File: src/rtl/dsi_tx_pkg.sv
// Shared definitions for the DSI transmit packet path: states, data IDs,
// CRC-16 constants and the header ECC / CRC byte helpers.
package dsi_tx_pkg;

  typedef enum logic [1:0] {
    ST_IDLE    = 2'd0,
    ST_HEADER  = 2'd1,
    ST_PAYLOAD = 2'd2,
    ST_CRC     = 2'd3
  } pkt_state_e;

  typedef logic [31:0] pkt_word_t;
  typedef logic [3:0]  pkt_strb_t;

  // Long-packet data IDs on virtual channel 0
  localparam logic [7:0] DI_RGB888      = 8'h3E;
  localparam logic [7:0] DI_RGB666_LOOSE = 8'h2E;
  localparam logic [7:0] DI_RGB666      = 8'h1E;

  // CRC-16 x^16+x^12+x^5+1, reflected form, no final XOR
  localparam logic [15:0] CRC_POLY = 16'h8408;
  localparam logic [15:0] CRC_INIT = 16'hFFFF;

  // Word counter wide enough for 65532/4 words
  localparam int CNT_W = 14;

  // 6-bit Hamming ECC over the 24 header bits {WC_hi, WC_lo, DI}; bits 7:6 are zero
  function automatic logic [7:0] dsi_ecc24(input logic [23:0] d);
    logic [5:0] p;
    p[0] = d[0]^d[1]^d[2]^d[4]^d[5]^d[7]^d[10]^d[11]^d[13]^d[16]^d[20]^d[21]^d[22]^d[23];
    p[1] = d[0]^d[1]^d[3]^d[4]^d[6]^d[8]^d[10]^d[12]^d[14]^d[17]^d[20]^d[21]^d[22]^d[23];
    p[2] = d[0]^d[2]^d[3]^d[5]^d[6]^d[9]^d[11]^d[12]^d[15]^d[18]^d[20]^d[21]^d[22];
    p[3] = d[1]^d[2]^d[3]^d[7]^d[8]^d[9]^d[13]^d[14]^d[15]^d[19]^d[20]^d[21]^d[23];
    p[4] = d[4]^d[5]^d[6]^d[7]^d[8]^d[9]^d[16]^d[17]^d[18]^d[19]^d[20]^d[22]^d[23];
    p[5] = d[10]^d[11]^d[12]^d[13]^d[14]^d[15]^d[16]^d[17]^d[18]^d[19]^d[21]^d[22]^d[23];
    return {2'b00, p};
  endfunction

  // Advance the CRC over one byte, bit 0 first
  function automatic logic [15:0] crc16_byte(input logic [15:0] crc, input logic [7:0] b);
    logic [15:0] c;
    c = crc;
    for (int i = 0; i < 8; i++) begin
      if (c[0] ^ b[i]) c = (c >> 1) ^ CRC_POLY;
      else             c = c >> 1;
    end
    return c;
  endfunction

endpackage

File: src/rtl/dsi_tx_line_packetizer_if.sv
// Byte-packed packet word stream toward the lane distributor.
interface dsi_tx_line_packetizer_if;
  import dsi_tx_pkg::*;

  pkt_word_t pkt_data;   // byte 0 in [7:0]
  pkt_strb_t pkt_strb;   // valid-byte mask
  logic      pkt_valid;
  logic      pkt_last;
  logic      pkt_ready;

  modport master (output pkt_data, pkt_strb, pkt_valid, pkt_last, input pkt_ready);
  modport slave  (input pkt_data, pkt_strb, pkt_valid, pkt_last, output pkt_ready);
endinterface

File: src/rtl/dsi_tx_crc16_x4.sv
// Combinational next-CRC over one 32-bit word, bytes 0..3 in order.
// Also used by the command packet path.
module dsi_tx_crc16_x4
  import dsi_tx_pkg::*;
(
  input  logic [15:0] crc_in,
  input  logic [31:0] data,
  output logic [15:0] crc_out
);

  logic [15:0] c;

  // Chain four byte steps into one single-cycle XOR network
  always_comb begin
    c = crc_in;
    for (int k = 0; k < 4; k++) begin
      c = crc16_byte(c, data[8*k +: 8]);
    end
    crc_out = c;
  end

endmodule

File: src/rtl/dsi_tx_line_packetizer.sv
// Wraps one video line from the show-ahead pixel FIFO into a DSI long
// packet: header word (DI, WC, ECC), payload words, then the CRC-16 word.
module dsi_tx_line_packetizer
  import dsi_tx_pkg::*;
#(
  parameter int unsigned LINE_BYTES = 1920,
  parameter logic [7:0]  DATA_ID    = DI_RGB888
) (
  input  logic        clk,
  input  logic        rst,
  input  logic        line_req,
  output logic        line_busy,
  output logic        line_done,
  input  logic [31:0] fifo_data,
  input  logic        fifo_not_empty,
  input  logic        fifo_line_ready,
  output logic        fifo_read_ack,
  dsi_tx_line_packetizer_if.master pkt,
  output logic        underflow_err
);

  localparam logic [15:0]      WC       = 16'(LINE_BYTES);
  localparam logic [CNT_W-1:0] WORDS    = CNT_W'(LINE_BYTES / 4);
  localparam logic [31:0]      HDR_WORD = {dsi_ecc24({WC, DATA_ID}), WC, DATA_ID};

  pkt_state_e       state_q, state_d;
  logic [CNT_W-1:0] cnt_q, cnt_d;
  logic [15:0]      crc_q, crc_d;
  logic [15:0]      crc_next;

  pkt_word_t data_o;
  pkt_strb_t strb_o;
  logic      valid_o, last_o;

  dsi_tx_crc16_x4 u_crc (
    .crc_in  (crc_q),
    .data    (fifo_data),
    .crc_out (crc_next)
  );

  // State, word counter and running CRC; reset aborts any packet in flight
  always_ff @(posedge clk) begin
    if (rst) begin
      state_q <= ST_IDLE;
      cnt_q   <= '0;
      crc_q   <= CRC_INIT;
    end else begin
      state_q <= state_d;
      cnt_q   <= cnt_d;
      crc_q   <= crc_d;
    end
  end

  // Next state and all outputs; outputs are pure functions of state,
  // registers and the FIFO head so they hold while the stream is stalled
  always_comb begin
    state_d       = state_q;
    cnt_d         = cnt_q;
    crc_d         = crc_q;
    data_o        = '0;
    strb_o        = '0;
    valid_o       = 1'b0;
    last_o        = 1'b0;
    fifo_read_ack = 1'b0;
    line_done     = 1'b0;
    underflow_err = 1'b0;
    unique case (state_q)
      ST_IDLE: begin
        // A request without a full line buffered is dropped, not queued
        if (line_req && fifo_line_ready) begin
          state_d = ST_HEADER;
          cnt_d   = WORDS;
          crc_d   = CRC_INIT;
        end
      end
      ST_HEADER: begin
        data_o  = HDR_WORD;
        strb_o  = 4'hF;
        valid_o = 1'b1;
        if (pkt.pkt_ready) state_d = ST_PAYLOAD;
      end
      ST_PAYLOAD: begin
        data_o        = fifo_data;
        strb_o        = 4'hF;
        valid_o       = fifo_not_empty;
        // Stall on an empty FIFO rather than pad; flag every starved cycle
        underflow_err = !fifo_not_empty;
        if (fifo_not_empty && pkt.pkt_ready) begin
          fifo_read_ack = 1'b1;
          crc_d         = crc_next;
          cnt_d         = cnt_q - 1'b1;
          if (cnt_q == CNT_W'(1)) state_d = ST_CRC;
        end
      end
      ST_CRC: begin
        data_o  = {16'h0, crc_q};
        strb_o  = 4'b0011;
        valid_o = 1'b1;
        last_o  = 1'b1;
        if (pkt.pkt_ready) begin
          line_done = 1'b1;
          state_d   = ST_IDLE;
        end
      end
      default: state_d = ST_IDLE;
    endcase
  end

  assign line_busy     = (state_q != ST_IDLE);
  assign pkt.pkt_data  = data_o;
  assign pkt.pkt_strb  = strb_o;
  assign pkt.pkt_valid = valid_o;
  assign pkt.pkt_last  = last_o;

endmodule
File: src/flat_wrapper.sv
// flat-port wrapper written by rule: the top's interface ports become plain ports
module dsi_tx_line_packetizer_flat import dsi_tx_pkg::*;
#(
  parameter int unsigned LINE_BYTES = 1920,
  parameter logic [7:0]  DATA_ID    = DI_RGB888
)
  (clk, rst, line_req, line_busy, line_done, fifo_data, fifo_not_empty, fifo_line_ready, fifo_read_ack, underflow_err, pkt_pkt_data, pkt_pkt_strb, pkt_pkt_valid, pkt_pkt_last, pkt_pkt_ready);
  dsi_tx_line_packetizer_if pkt_i ();
  input  logic clk;
  input  logic rst;
  input  logic line_req;
  output logic line_busy;
  output logic line_done;
  input  logic [31:0] fifo_data;
  input  logic fifo_not_empty;
  input  logic fifo_line_ready;
  output logic fifo_read_ack;
  output logic underflow_err;
  output wire logic [$bits(pkt_i.pkt_data)-1:0] pkt_pkt_data;
  output wire logic [$bits(pkt_i.pkt_strb)-1:0] pkt_pkt_strb;
  output wire logic [$bits(pkt_i.pkt_valid)-1:0] pkt_pkt_valid;
  output wire logic [$bits(pkt_i.pkt_last)-1:0] pkt_pkt_last;
  input wire logic [$bits(pkt_i.pkt_ready)-1:0] pkt_pkt_ready;
  assign pkt_pkt_data = pkt_i.pkt_data;
  assign pkt_pkt_strb = pkt_i.pkt_strb;
  assign pkt_pkt_valid = pkt_i.pkt_valid;
  assign pkt_pkt_last = pkt_i.pkt_last;
  assign pkt_i.pkt_ready = pkt_pkt_ready;
  dsi_tx_line_packetizer #(.LINE_BYTES(LINE_BYTES), .DATA_ID(DATA_ID)) u_core (.clk(clk), .rst(rst), .line_req(line_req), .line_busy(line_busy), .line_done(line_done), .fifo_data(fifo_data), .fifo_not_empty(fifo_not_empty), .fifo_line_ready(fifo_line_ready), .fifo_read_ack(fifo_read_ack), .pkt(pkt_i), .underflow_err(underflow_err));
endmodule
File: config.mk
export PLATFORM = asap7
export DESIGN_NAME = dsi_tx_line_packetizer_flat
export DESIGN_NICKNAME = d
export VERILOG_FILES = /design/src/rtl/dsi_tx_pkg.sv /design/src/rtl/dsi_tx_line_packetizer_if.sv /design/src/rtl/dsi_tx_crc16_x4.sv /design/src/rtl/dsi_tx_line_packetizer.sv /design/src/flat_wrapper.sv
export SDC_FILE = /design/constraint.sdc
export NUM_CORES = 1
export LEC_CHECK = 0
export ABC_AREA = 1
export BUFFER_PORTS_ARGS = -buffer_cell BUFx3_ASAP7_75t_R
export CAP_MARGIN = 30
export CORE_UTILIZATION = 59
export CORNER = TC
export CTS_CLUSTER_SIZE = 8
export DETAILED_ROUTE_END_ITERATION = 16
export GPL_TIMING_DRIVEN = 0
export PLACE_DENSITY = 0.84
export SKIP_CTS_REPAIR_TIMING = 1
export SYNTH_ARGS = -nofsm -noshare
export SYNTH_HDL_FRONTEND = slang
export SYNTH_HIERARCHICAL = 1
export SYNTH_MINIMUM_KEEP_SIZE = 0
export SYNTH_SLANG_ARGS = --single-unit
File: constraint.sdc
# times in ps, capacitances in fF
create_clock -name clk -period 500 [get_ports clk]
set_input_delay 50 -clock clk [delete_from_list [all_inputs] [get_ports clk]]
set_output_delay 50 -clock clk [all_outputs]
set_load 1 [all_outputs]
==> results of run 1 <==
[state kept, by name (all words and copies together) (netlist names)]
name            flops
u_core/crc_q       16
u_core/cnt_q       14
u_core/state_q      2
[cell type report]
cell class | count | area [um^2]
Sequential cell | 32 | 9.33
Buffer | 19 | 1.85
Clock buffer | 7 | 0.773
Tap cell | 74 | 2.16
Timing Repair Buffer | 78 | 6.82
Inverter | 56 | 2.65
Multi-Input combinational cell | 414 | 48.9
Fill cell | 546 | 29.9
Clock inverter | 1 | 0.102
[metal layers]
| metal | share of wire [%] | routed length [um] | up-vias | GRT usage (%) |
|---|---|---|---|---|
| M6 | 0 | 0 | 0 | 0 |
| M5 | 4.2 | 58 | 0 | 3.05 |
| M4 | 6.8 | 93 | 68 | 2.18 |
| M2 | 35 | 478 | 2535 | 22.6 |
| M7 | 0 | 0 | - | 0 |
| M1 | - | - | 1889 | - |
| M3 | 54 | 739 | 228 | 25.7 |
[worst min-delay path, stage by stage]
cell and delay (ps):
BUFx3 14, OR2x2 18, AO21x1 18, AOI21x1 8
[kinds of logic after synthesis]
family | after synthesis | share of synthesized area [%]
AOI/OAI and AO/OA | 178 | 31.9
and+or+nand+nor | 150 | 23.9
xor gates and xnor gates | 86 | 22.1
buffers and inverters | 75 | 7.18
DFF | 32 | 14.9
[through the flow]
| stage | instances | hold WS (ps) | worst slack, ps |
|---|---|---|---|
| 2_1_floorplan | 521 | 67.0 | 62.7 |
| 3_3_place_gp | 673 | 70.0 | 33.0 |
| 3_5_place_dp | 673 | 70.6 | 22.9 |
| 4_1_cts | 681 | 35.0 | 24.4 |
| 5_1_grt | 681 | 36.6 | 6.16 |
| 6_report | 681 | 34.9 | 17.9 |
[layout by cell type (no fill, tap or decap), types with 2 or more instances in the layout]
cell	netlist	routed
BUFx3	1	79
XOR2x2	70	70
AOI21x1	59	59
OAI21x1	55	55
INVx1	53	53
NOR2x1	43	43
NAND2x1	41	41
AO21x1	37	37
DFFHQNx1	32	32
BUFx2	15	20
AND3x1	14	14
NOR2x2	11	11
OR3x1	11	11
XNOR2x2	11	11
AO22x1	10	10
AND2x2	10	10
OA21x2	9	9
NAND3x1	9	9
NAND2x2	6	6
AO221x1	6	6
XOR2x1	4	4
NOR3x1	3	3
BUFx10	0	2
BUFx12f	2	2
[worst min path at each step]
stage	cells after the start	slack, ps	to
2_1_floorplan	1	67	u_core/cnt_q[3]
3_3_place_gp	1	70	u_core/cnt_q[3]
3_5_place_dp	1	71	u_core/cnt_q[3]
4_1_cts	4	35	u_core/state_q[0]
5_1_grt	4	37	u_core/state_q[0]
6_report	4	35	u_core/state_q[0]
==> metrics, run 1 <==
CP Depth 14; placed inst area 71.7 um^2; TritonCTS clock tree done; CTS root buffer BUFx2; num ports 80; Ys Warns 34; Hold Startpoint pkt_pkt_ready; # diodes 0; design area 72.6 um^2; final-report setup violation count 0; share of layout cells above drive strength 1 37.2%; vias 4720; width of the die 12.3 um; slowest CP cell DFFHQNx1; synthesized cell area 62.7 um^2; post-synth cell types 32; Initial Util 61.2%; chip height 12.3 um; unrepaired setup endpoints after global routing false; cts bufs inserted 5; Worst Setup EP u_core/crc_q[7]; Area Overhead vs Synth 15.7%; CP bufs+invs 2; Synth area leader XOR2x2; Gate Count Post-Synth 521; crit end category register; Clock Sink Count 32; Core ar. 102 um^2; f_max 2.07 GHz; max cap viols 0; vias per inst 6.93; Startpoint Class register; post-route setup TNS 0 ps; CP peak stage delay 65 ps; GRT Total Usage 11.2%; CP startpoint u_core/crc_q[5]; Slew headroom 77.1%; critical path, cell by cell INVx1 > XOR2x2 > XOR2x2 > XOR2x2 > INVx1 > OAI21x1 > AOI21x1 > OAI21x1 > NAND2x2 > NOR2x1 > OAI21x1 > NAND2x1 > OR3x1 > AO21x1; clock skew 6.30 ps; crit path kind register to register; reg2reg end u_core/crc_q[7]; CTS clk-pin slew, worst paths 38 ps; Slew @ Worst Pin 73.1 ps; R2R Setup Slk 18 ps; Pre-antenna DRT Iters 2; type of the tightest min-delay check primary input to register; Routed WL 1370 um; H-tree levels 2; fin crit share 96.4%; Avg WL per Cell 2.01 um; Worst-Skew Late Latency 54 ps; status finished clean; IO buf count 78; largest net degree at the start of global routing 12; Seq/Total Area, Yosys 14.9%; DRC errors left 0; top cell type's share of synthesized area 17.9%; crit path time final 482 ps; die area 152 um^2; post-layout util 70.8%; CTS Buffer Depth 2; Synth Flop Type DFFHQNx1; Post-DRT Antenna Nets 0; syn avg cell area 0.120 um^2; global route overflow 0; delay-heaviest family, CP compound AO/OA/AOI/OAI gates; Starting DRT DRC Count 46; Fin. Hold Viols 0; Slew Viols, Final 0; DPL Wire Length 1170 um; vias in the first global route 4693; CP Data Arrival Time 533 ps; Synth area leaders XOR2x2 (18%), DFFHQNx1 (15%), AOI21x1 (11%), OAI21x1 (10%), NOR2x1 (6.0%); first-pass GRT wire length 2180 um; most numerous cell in the Yosys netlist XOR2x2; synth cell count leaders XOR2x2 (70), AOI21x1 (59), OAI21x1 (55), INVx1 (53), NOR2x1 (43); R2R depth 14; CP Max Fanout 7; Site Rows 37; Synth async-reset ratio 0%; Crit path required time 551 ps; post-synth net total 559; Synth Register Bits 32; FF-to-FF Start u_core/crc_q[5]; Placer Congestion 0.577; Layout Nets 644
Power of run 1 is not shown: default switching activity piles up to over one toggle a cycle in this logic, so the estimate is an artifact.
==> inputs of run 2 (changes only) <==
--- a/config.mk
+++ b/config.mk
@@ -6,7 +6,7 @@
 export NUM_CORES = 1
 export LEC_CHECK = 0
 export ABC_AREA = 1
-export BUFFER_PORTS_ARGS = -buffer_cell BUFx3_ASAP7_75t_R
+export BUFFER_PORTS_ARGS = -buffer_cell BUFx2_ASAP7_75t_R
 export CAP_MARGIN = 30
 export CORE_UTILIZATION = 59
 export CORNER = TC
==> metrics, run 2 (same netlist as run 1, synthesis figures left out) <==
Clock Sink Count 32 (unchanged); Core ar. 102 um^2 (unchanged); crit path kind register to register (unchanged); DPL Wire Length 1180 um (was 1170 um); Fin. Hold Viols 0 (unchanged); crit end category register (unchanged); post-route setup TNS 0 ps (unchanged); number of flip-flops in the largest register 16 (unchanged); GRT Total Usage 11.3% (was 11.2%); register with the highest flop count u_core/crc_q (unchanged); CP Max Fanout 7 (unchanged); Avg WL per Cell 2.02 um (was 2.01 um); CTS clk-pin slew, worst paths 37 ps (was 38 ps); CP Data Arrival Time 527 ps (was 533 ps); chip height 12.3 um (unchanged); commonest non-fill, non-tap cell in the layout BUFx2 (was BUFx3); num ports 80 (unchanged); setup ws final 24.4 ps (was 17.9 ps); IO buf count 78 (unchanged); unrepaired setup endpoints after global routing false (unchanged); Hold Path Stages 4 (unchanged); max cap viols 0 (unchanged); Hold Startpoint pkt_pkt_ready (unchanged); Final Instance Count excl. Fillers 681 (unchanged); commonest non-fill, non-tap cells in the layout BUFx2 (98), XOR2x2 (70), AOI21x1 (59) (was BUFx3 (79), XOR2x2 (70), AOI21x1 (59)); status finished clean (unchanged); Routed WL 1370 um (about the same); Layout Nets 644 (unchanged); Fillers 590 (was 546); vias 4711 (was 4720); cts bufs inserted 5 (unchanged); Pre-antenna DRT Iters 2 (unchanged); Placer Congestion 0.581 (was 0.577); vias per inst 6.92 (was 6.93); Placed Instances 673 (unchanged); CTS Buffer Depth 2 (unchanged); Slew headroom 77.9% (was 77.1%); global route overflow 0 (unchanged); Area Overhead vs Synth 14.2% (was 15.7%); Crit path required time 552 ps (was 551 ps); # diodes 0 (unchanged); Startpoint Class register (unchanged); Initial Util 61.2% (unchanged); Slew Viols, Final 0 (unchanged); Worst-Skew Late Latency 54 ps (about the same); f_max 2.10 GHz (was 2.07 GHz); Starting DRT DRC Count 85 (was 46); DRC errors left 0 (unchanged); die area 152 um^2 (unchanged); M4 GRT Util 1.78% (was 2.18%); clock skew 6.33 ps (was 6.30 ps); vias in the first global route 4701 (was 4693); CTS root buffer BUFx2 (unchanged); width of the die 12.3 um (unchanged); fin crit share 95.1% (was 96.4%); M2 Use GR 23.2% (was 22.6%); Slew @ Worst Pin 70.8 ps (was 73.1 ps); global routing's busiest layer M3 (unchanged); largest net degree at the start of global routing 12 (unchanged); H-tree levels 2 (unchanged); first-pass GRT wire length 2200 um (was 2180 um); Place WS 26.5 ps (was 22.9 ps); Largest regs u_core/crc_q (16), u_core/cnt_q (14), u_core/state_q (2) (unchanged); final-report setup violation count 0 (unchanged); type of the tightest min-delay check primary input to register (unchanged); TritonCTS clock tree done (unchanged); Site Rows 37 (unchanged); FF-to-FF Start u_core/crc_q[1] (was u_core/crc_q[5]); crit path time final 476 ps (was 482 ps); M3 usage 25.8% (was 25.7%); R2R depth 14 (unchanged); CP startpoint u_core/crc_q[1] (was u_core/crc_q[5]); Post-DRT Antenna Nets 0 (unchanged); share of layout cells above drive strength 1 37.2% (unchanged)
-- run 2: changes by cell type in the layout (fill, tap and decap cells not counted) --
| cell | change |
|---|---|
| INVx3 | +1 |
| BUFx24 | +1 |
| BUFx3 | -78 |
| INVx5 | -1 |
| BUFx2 | +78 |
| BUFx10 | -1 |
-- run 2: per-stage QoR --
stage          cell area [um^2]  hold WS, ps  util, %
2_1_floorplan              62.7         67.0        -
3_3_place_gp               70.6         69.9     68.8
3_5_place_dp               70.6         70.3     68.8
4_1_cts                    71.6         39.3     69.9
5_1_grt                    71.6         37.9     69.9
6_report                   71.6         41.0     69.9
-- run 2: worst paths after layout --
kind / endpoint / slack [ps]
worst max-delay path: u_core/crc_q[7] / 24
worst min-delay path: u_core/state_q[0] / 41
worst max register to register: u_core/crc_q[7] / 24
worst min register to register: u_core/cnt_q[3] / 71
-- run 2: critical path, stage by stage (launching register included) --
cell and delay [ps]:
DFFHQNx1 58, INVx1 16, XOR2x2 43, XNOR2x2 49, INVx1 33, AOI21x1 31
OAI21x1 41, AOI21x1 31, OAI21x1 34, NAND2x2 24, AND2x2 33, OAI21x1 15
NAND2x1 11, OR3x1 29, AO21x1 21
-- run 2: cell type report --
| class | count | area (um^2) | share of cell area, % |
|---|---|---|---|
| Clock buffer | 7 | 1.01 | 1.40 |
| Inverter | 56 | 2.65 | 3.70 |
| Tap cell | 74 | 2.16 | 3.01 |
| Sequential cell | 32 | 9.33 | 13.0 |
| Buffer | 19 | 1.85 | 2.58 |
| Timing Repair Buffer | 78 | 5.69 | 7.94 |
| Clock inverter | 1 | 0.0729 | 0.102 |
| Multi-Input combinational cell | 414 | 48.9 | 68.2 |
-- run 2: per-layer routing --
| metal | wire (um) | vias up |
|---|---|---|
| M5 | 63 | 0 |
| M3 | 749 | 252 |
| M7 | 0 | - |
| M1 | - | 1891 |
| M2 | 464 | 2499 |
| M6 | 0 | 0 |
| M4 | 96 | 69 |
Power of run 2 is left out for the same reason.
==> inputs of run 3 (changes only) <==
--- a/config.mk
+++ b/config.mk
@@ -7,13 +7,13 @@
 export LEC_CHECK = 0
 export ABC_AREA = 1
 export BUFFER_PORTS_ARGS = -buffer_cell BUFx2_ASAP7_75t_R
-export CAP_MARGIN = 30
-export CORE_UTILIZATION = 59
+export CAP_MARGIN = 20
+export CORE_UTILIZATION = 50
 export CORNER = TC
 export CTS_CLUSTER_SIZE = 8
 export DETAILED_ROUTE_END_ITERATION = 16
 export GPL_TIMING_DRIVEN = 0
-export PLACE_DENSITY = 0.84
+export PLACE_DENSITY = 0.73
 export SKIP_CTS_REPAIR_TIMING = 1
 export SYNTH_ARGS = -nofsm -noshare
 export SYNTH_HDL_FRONTEND = slang
==> metrics, run 3 (same netlist as run 1, synthesis figures left out) <==
GRT Total Usage 9.68% (was 11.3%); wire length on M2 544 um (was 464 um); CTS root buffer BUFx4 (was BUFx2); vias per inst 6.89 (was 6.92); number of flip-flops in the largest register 16 (unchanged); Core ar. 123 um^2 (was 102 um^2); fin crit share 95.5% (was 95.1%); Worst-Skew Late Latency 56 ps (was 54 ps); final-report setup violation count 0 (unchanged); CP peak stage delay 52 ps (was 58 ps); Post-DRT Antenna Nets 0 (unchanged); R2R depth 14 (unchanged); type of the tightest min-delay check primary input to register (unchanged); CP Max Fanout 7 (unchanged); crit path kind register to register (unchanged); design area 71.7 um^2 (was 71.6 um^2); setup ws final 22.4 ps (was 24.4 ps); M4 wire len 102 um (was 96 um); cts bufs inserted 5 (unchanged); post-route setup TNS 0 ps (unchanged); die area 174 um^2 (was 152 um^2); Hold Path Stages 4 (unchanged); CTS clk-pin slew, worst paths 22 ps (was 37 ps); commonest non-fill, non-tap cells in the layout BUFx2 (94), XOR2x2 (70), AOI21x1 (59) (was BUFx2 (98), XOR2x2 (70), AOI21x1 (59)); first-pass GRT wire length 2180 um (was 2200 um); crit path time final 478 ps (was 476 ps); status finished clean (unchanged); Clock Sink Count 32 (unchanged); slowest CP cell DFFHQNx1 (unchanged); num ports 80 (unchanged); Placer Congestion 0.577 (was 0.581); Starting DRT DRC Count 58 (was 85); Place WS 22.6 ps (was 26.5 ps); DRC errors left 0 (unchanged); f_max 2.09 GHz (was 2.10 GHz); Area Overhead vs Synth 14.2% (about the same); delay-heaviest family, CP compound AO/OA/AOI/OAI gates (unchanged); Slew headroom 79.6% (was 77.9%); share of layout cells above drive strength 1 37.2% (unchanged); critical path, cell by cell INVx1 > XOR2x2 > XNOR2x2 > INVx1 > AOI21x1 > OAI21x1 > AOI21x1 > OAI21x1 > NAND2x2 > AND2x2 > OAI21x1 > NAND2x1 > OR3x1 > AO21x1 (unchanged); Site Rows 41 (was 37); Layout Nets 644 (unchanged); CP startpoint u_core/crc_q[1] (unchanged); clock skew 3.56 ps (was 6.33 ps); R2R Setup Slk 22 ps (was 24 ps); Initial Util 50.9% (was 61.2%); IO buf count 78 (unchanged); Slew @ Worst Pin 65.3 ps (was 70.8 ps); TritonCTS clock tree done (unchanged); reg2reg end u_core/crc_q[7] (unchanged); M3 WL 700 um (was 749 um); CP Data Arrival Time 530 ps (was 527 ps); Crit path required time 552 ps (about the same); Hold EP u_core/state_q[0] (unchanged); width of the die 13.2 um (was 12.3 um); Slew Viols, Final 0 (unchanged); Routed WL 1400 um (was 1370 um); Largest regs u_core/crc_q (16), u_core/cnt_q (14), u_core/state_q (2) (unchanged); register with the highest flop count u_core/crc_q (unchanged); CTS Buffer Depth 2 (unchanged); Startpoint Class register (unchanged); CP bufs+invs 2 (unchanged); unrepaired setup endpoints after global routing false (unchanged); placed inst area 70.8 um^2 (was 70.6 um^2); Hold Startpoint pkt_pkt_ready (unchanged); FF-to-FF Start u_core/crc_q[1] (unchanged); commonest non-fill, non-tap cell in the layout BUFx2 (unchanged); global route overflow 0 (unchanged); largest net degree at the start of global routing 11 (was 12); max cap viols 0 (unchanged); chip height 13.2 um (was 12.3 um); vias 4748 (was 4711); Fin. Hold Viols 0 (unchanged); Pre-antenna DRT Iters 4 (was 2); DPL Wire Length 1180 um (about the same); crit end category register (unchanged); H-tree levels 2 (unchanged); most frequent CP cell OAI21x1 (unchanged); # diodes 0 (unchanged); vias in the first global route 4551 (was 4701); Avg WL per Cell 2.03 um (was 2.02 um)
run 3: changes by cell type in the layout (fill, tap and decap cells not counted):
cell	previous run	this run
BUFx4	0	5
BUFx2	98	94
BUFx24	1	0
run 3: layer usage:
layer  global-route usage [%]  part of all wire (%)
M6                          0                     0
M2                       22.0                    39
M7                          0                     0
M4                       1.97                   7.3
M5                       2.30                   3.4
M3                       20.5                    50
run 3: cell type report:
cell class | count | area (um^2)
inverter | 56 | 2.65
clock inverter | 1 | 0.0729
fill | 668 | 51.5
clock buffer | 7 | 0.787
sequential | 32 | 9.33
buffer | 19 | 1.85
multi-input combinational | 414 | 48.9
tap | 82 | 2.39
timing repair buffer | 78 | 5.69
run 3: worst min-delay path, stage by stage:
cell	delay, ps
BUFx2	16
OR2x2	21
AO21x1	19
AOI21x1	8
run 3: how the worst max path moves through the flow:
stage | to | slack (ps) | depth (start not counted)
2_1_floorplan | u_core/crc_q[3] | 63 | 14
3_3_place_gp | u_core/crc_q[3] | 28 | 14
3_5_place_dp | u_core/crc_q[3] | 23 | 14
4_1_cts | u_core/crc_q[7] | 29 | 14
5_1_grt | u_core/crc_q[7] | 9 | 14
6_report | u_core/crc_q[7] | 22 | 14
run 3: metrics by stage:
step	util, %	std cells	hold slack (ps)
final	58.2	689	43.1
after global routing	58.2	689	42.6
after CTS	58.2	689	42.1
after detailed placement	57.5	681	70.1
after global placement	57.5	681	70.2
after floorplan	-	521	67.0
Power of run 3 is left out for the same reason.
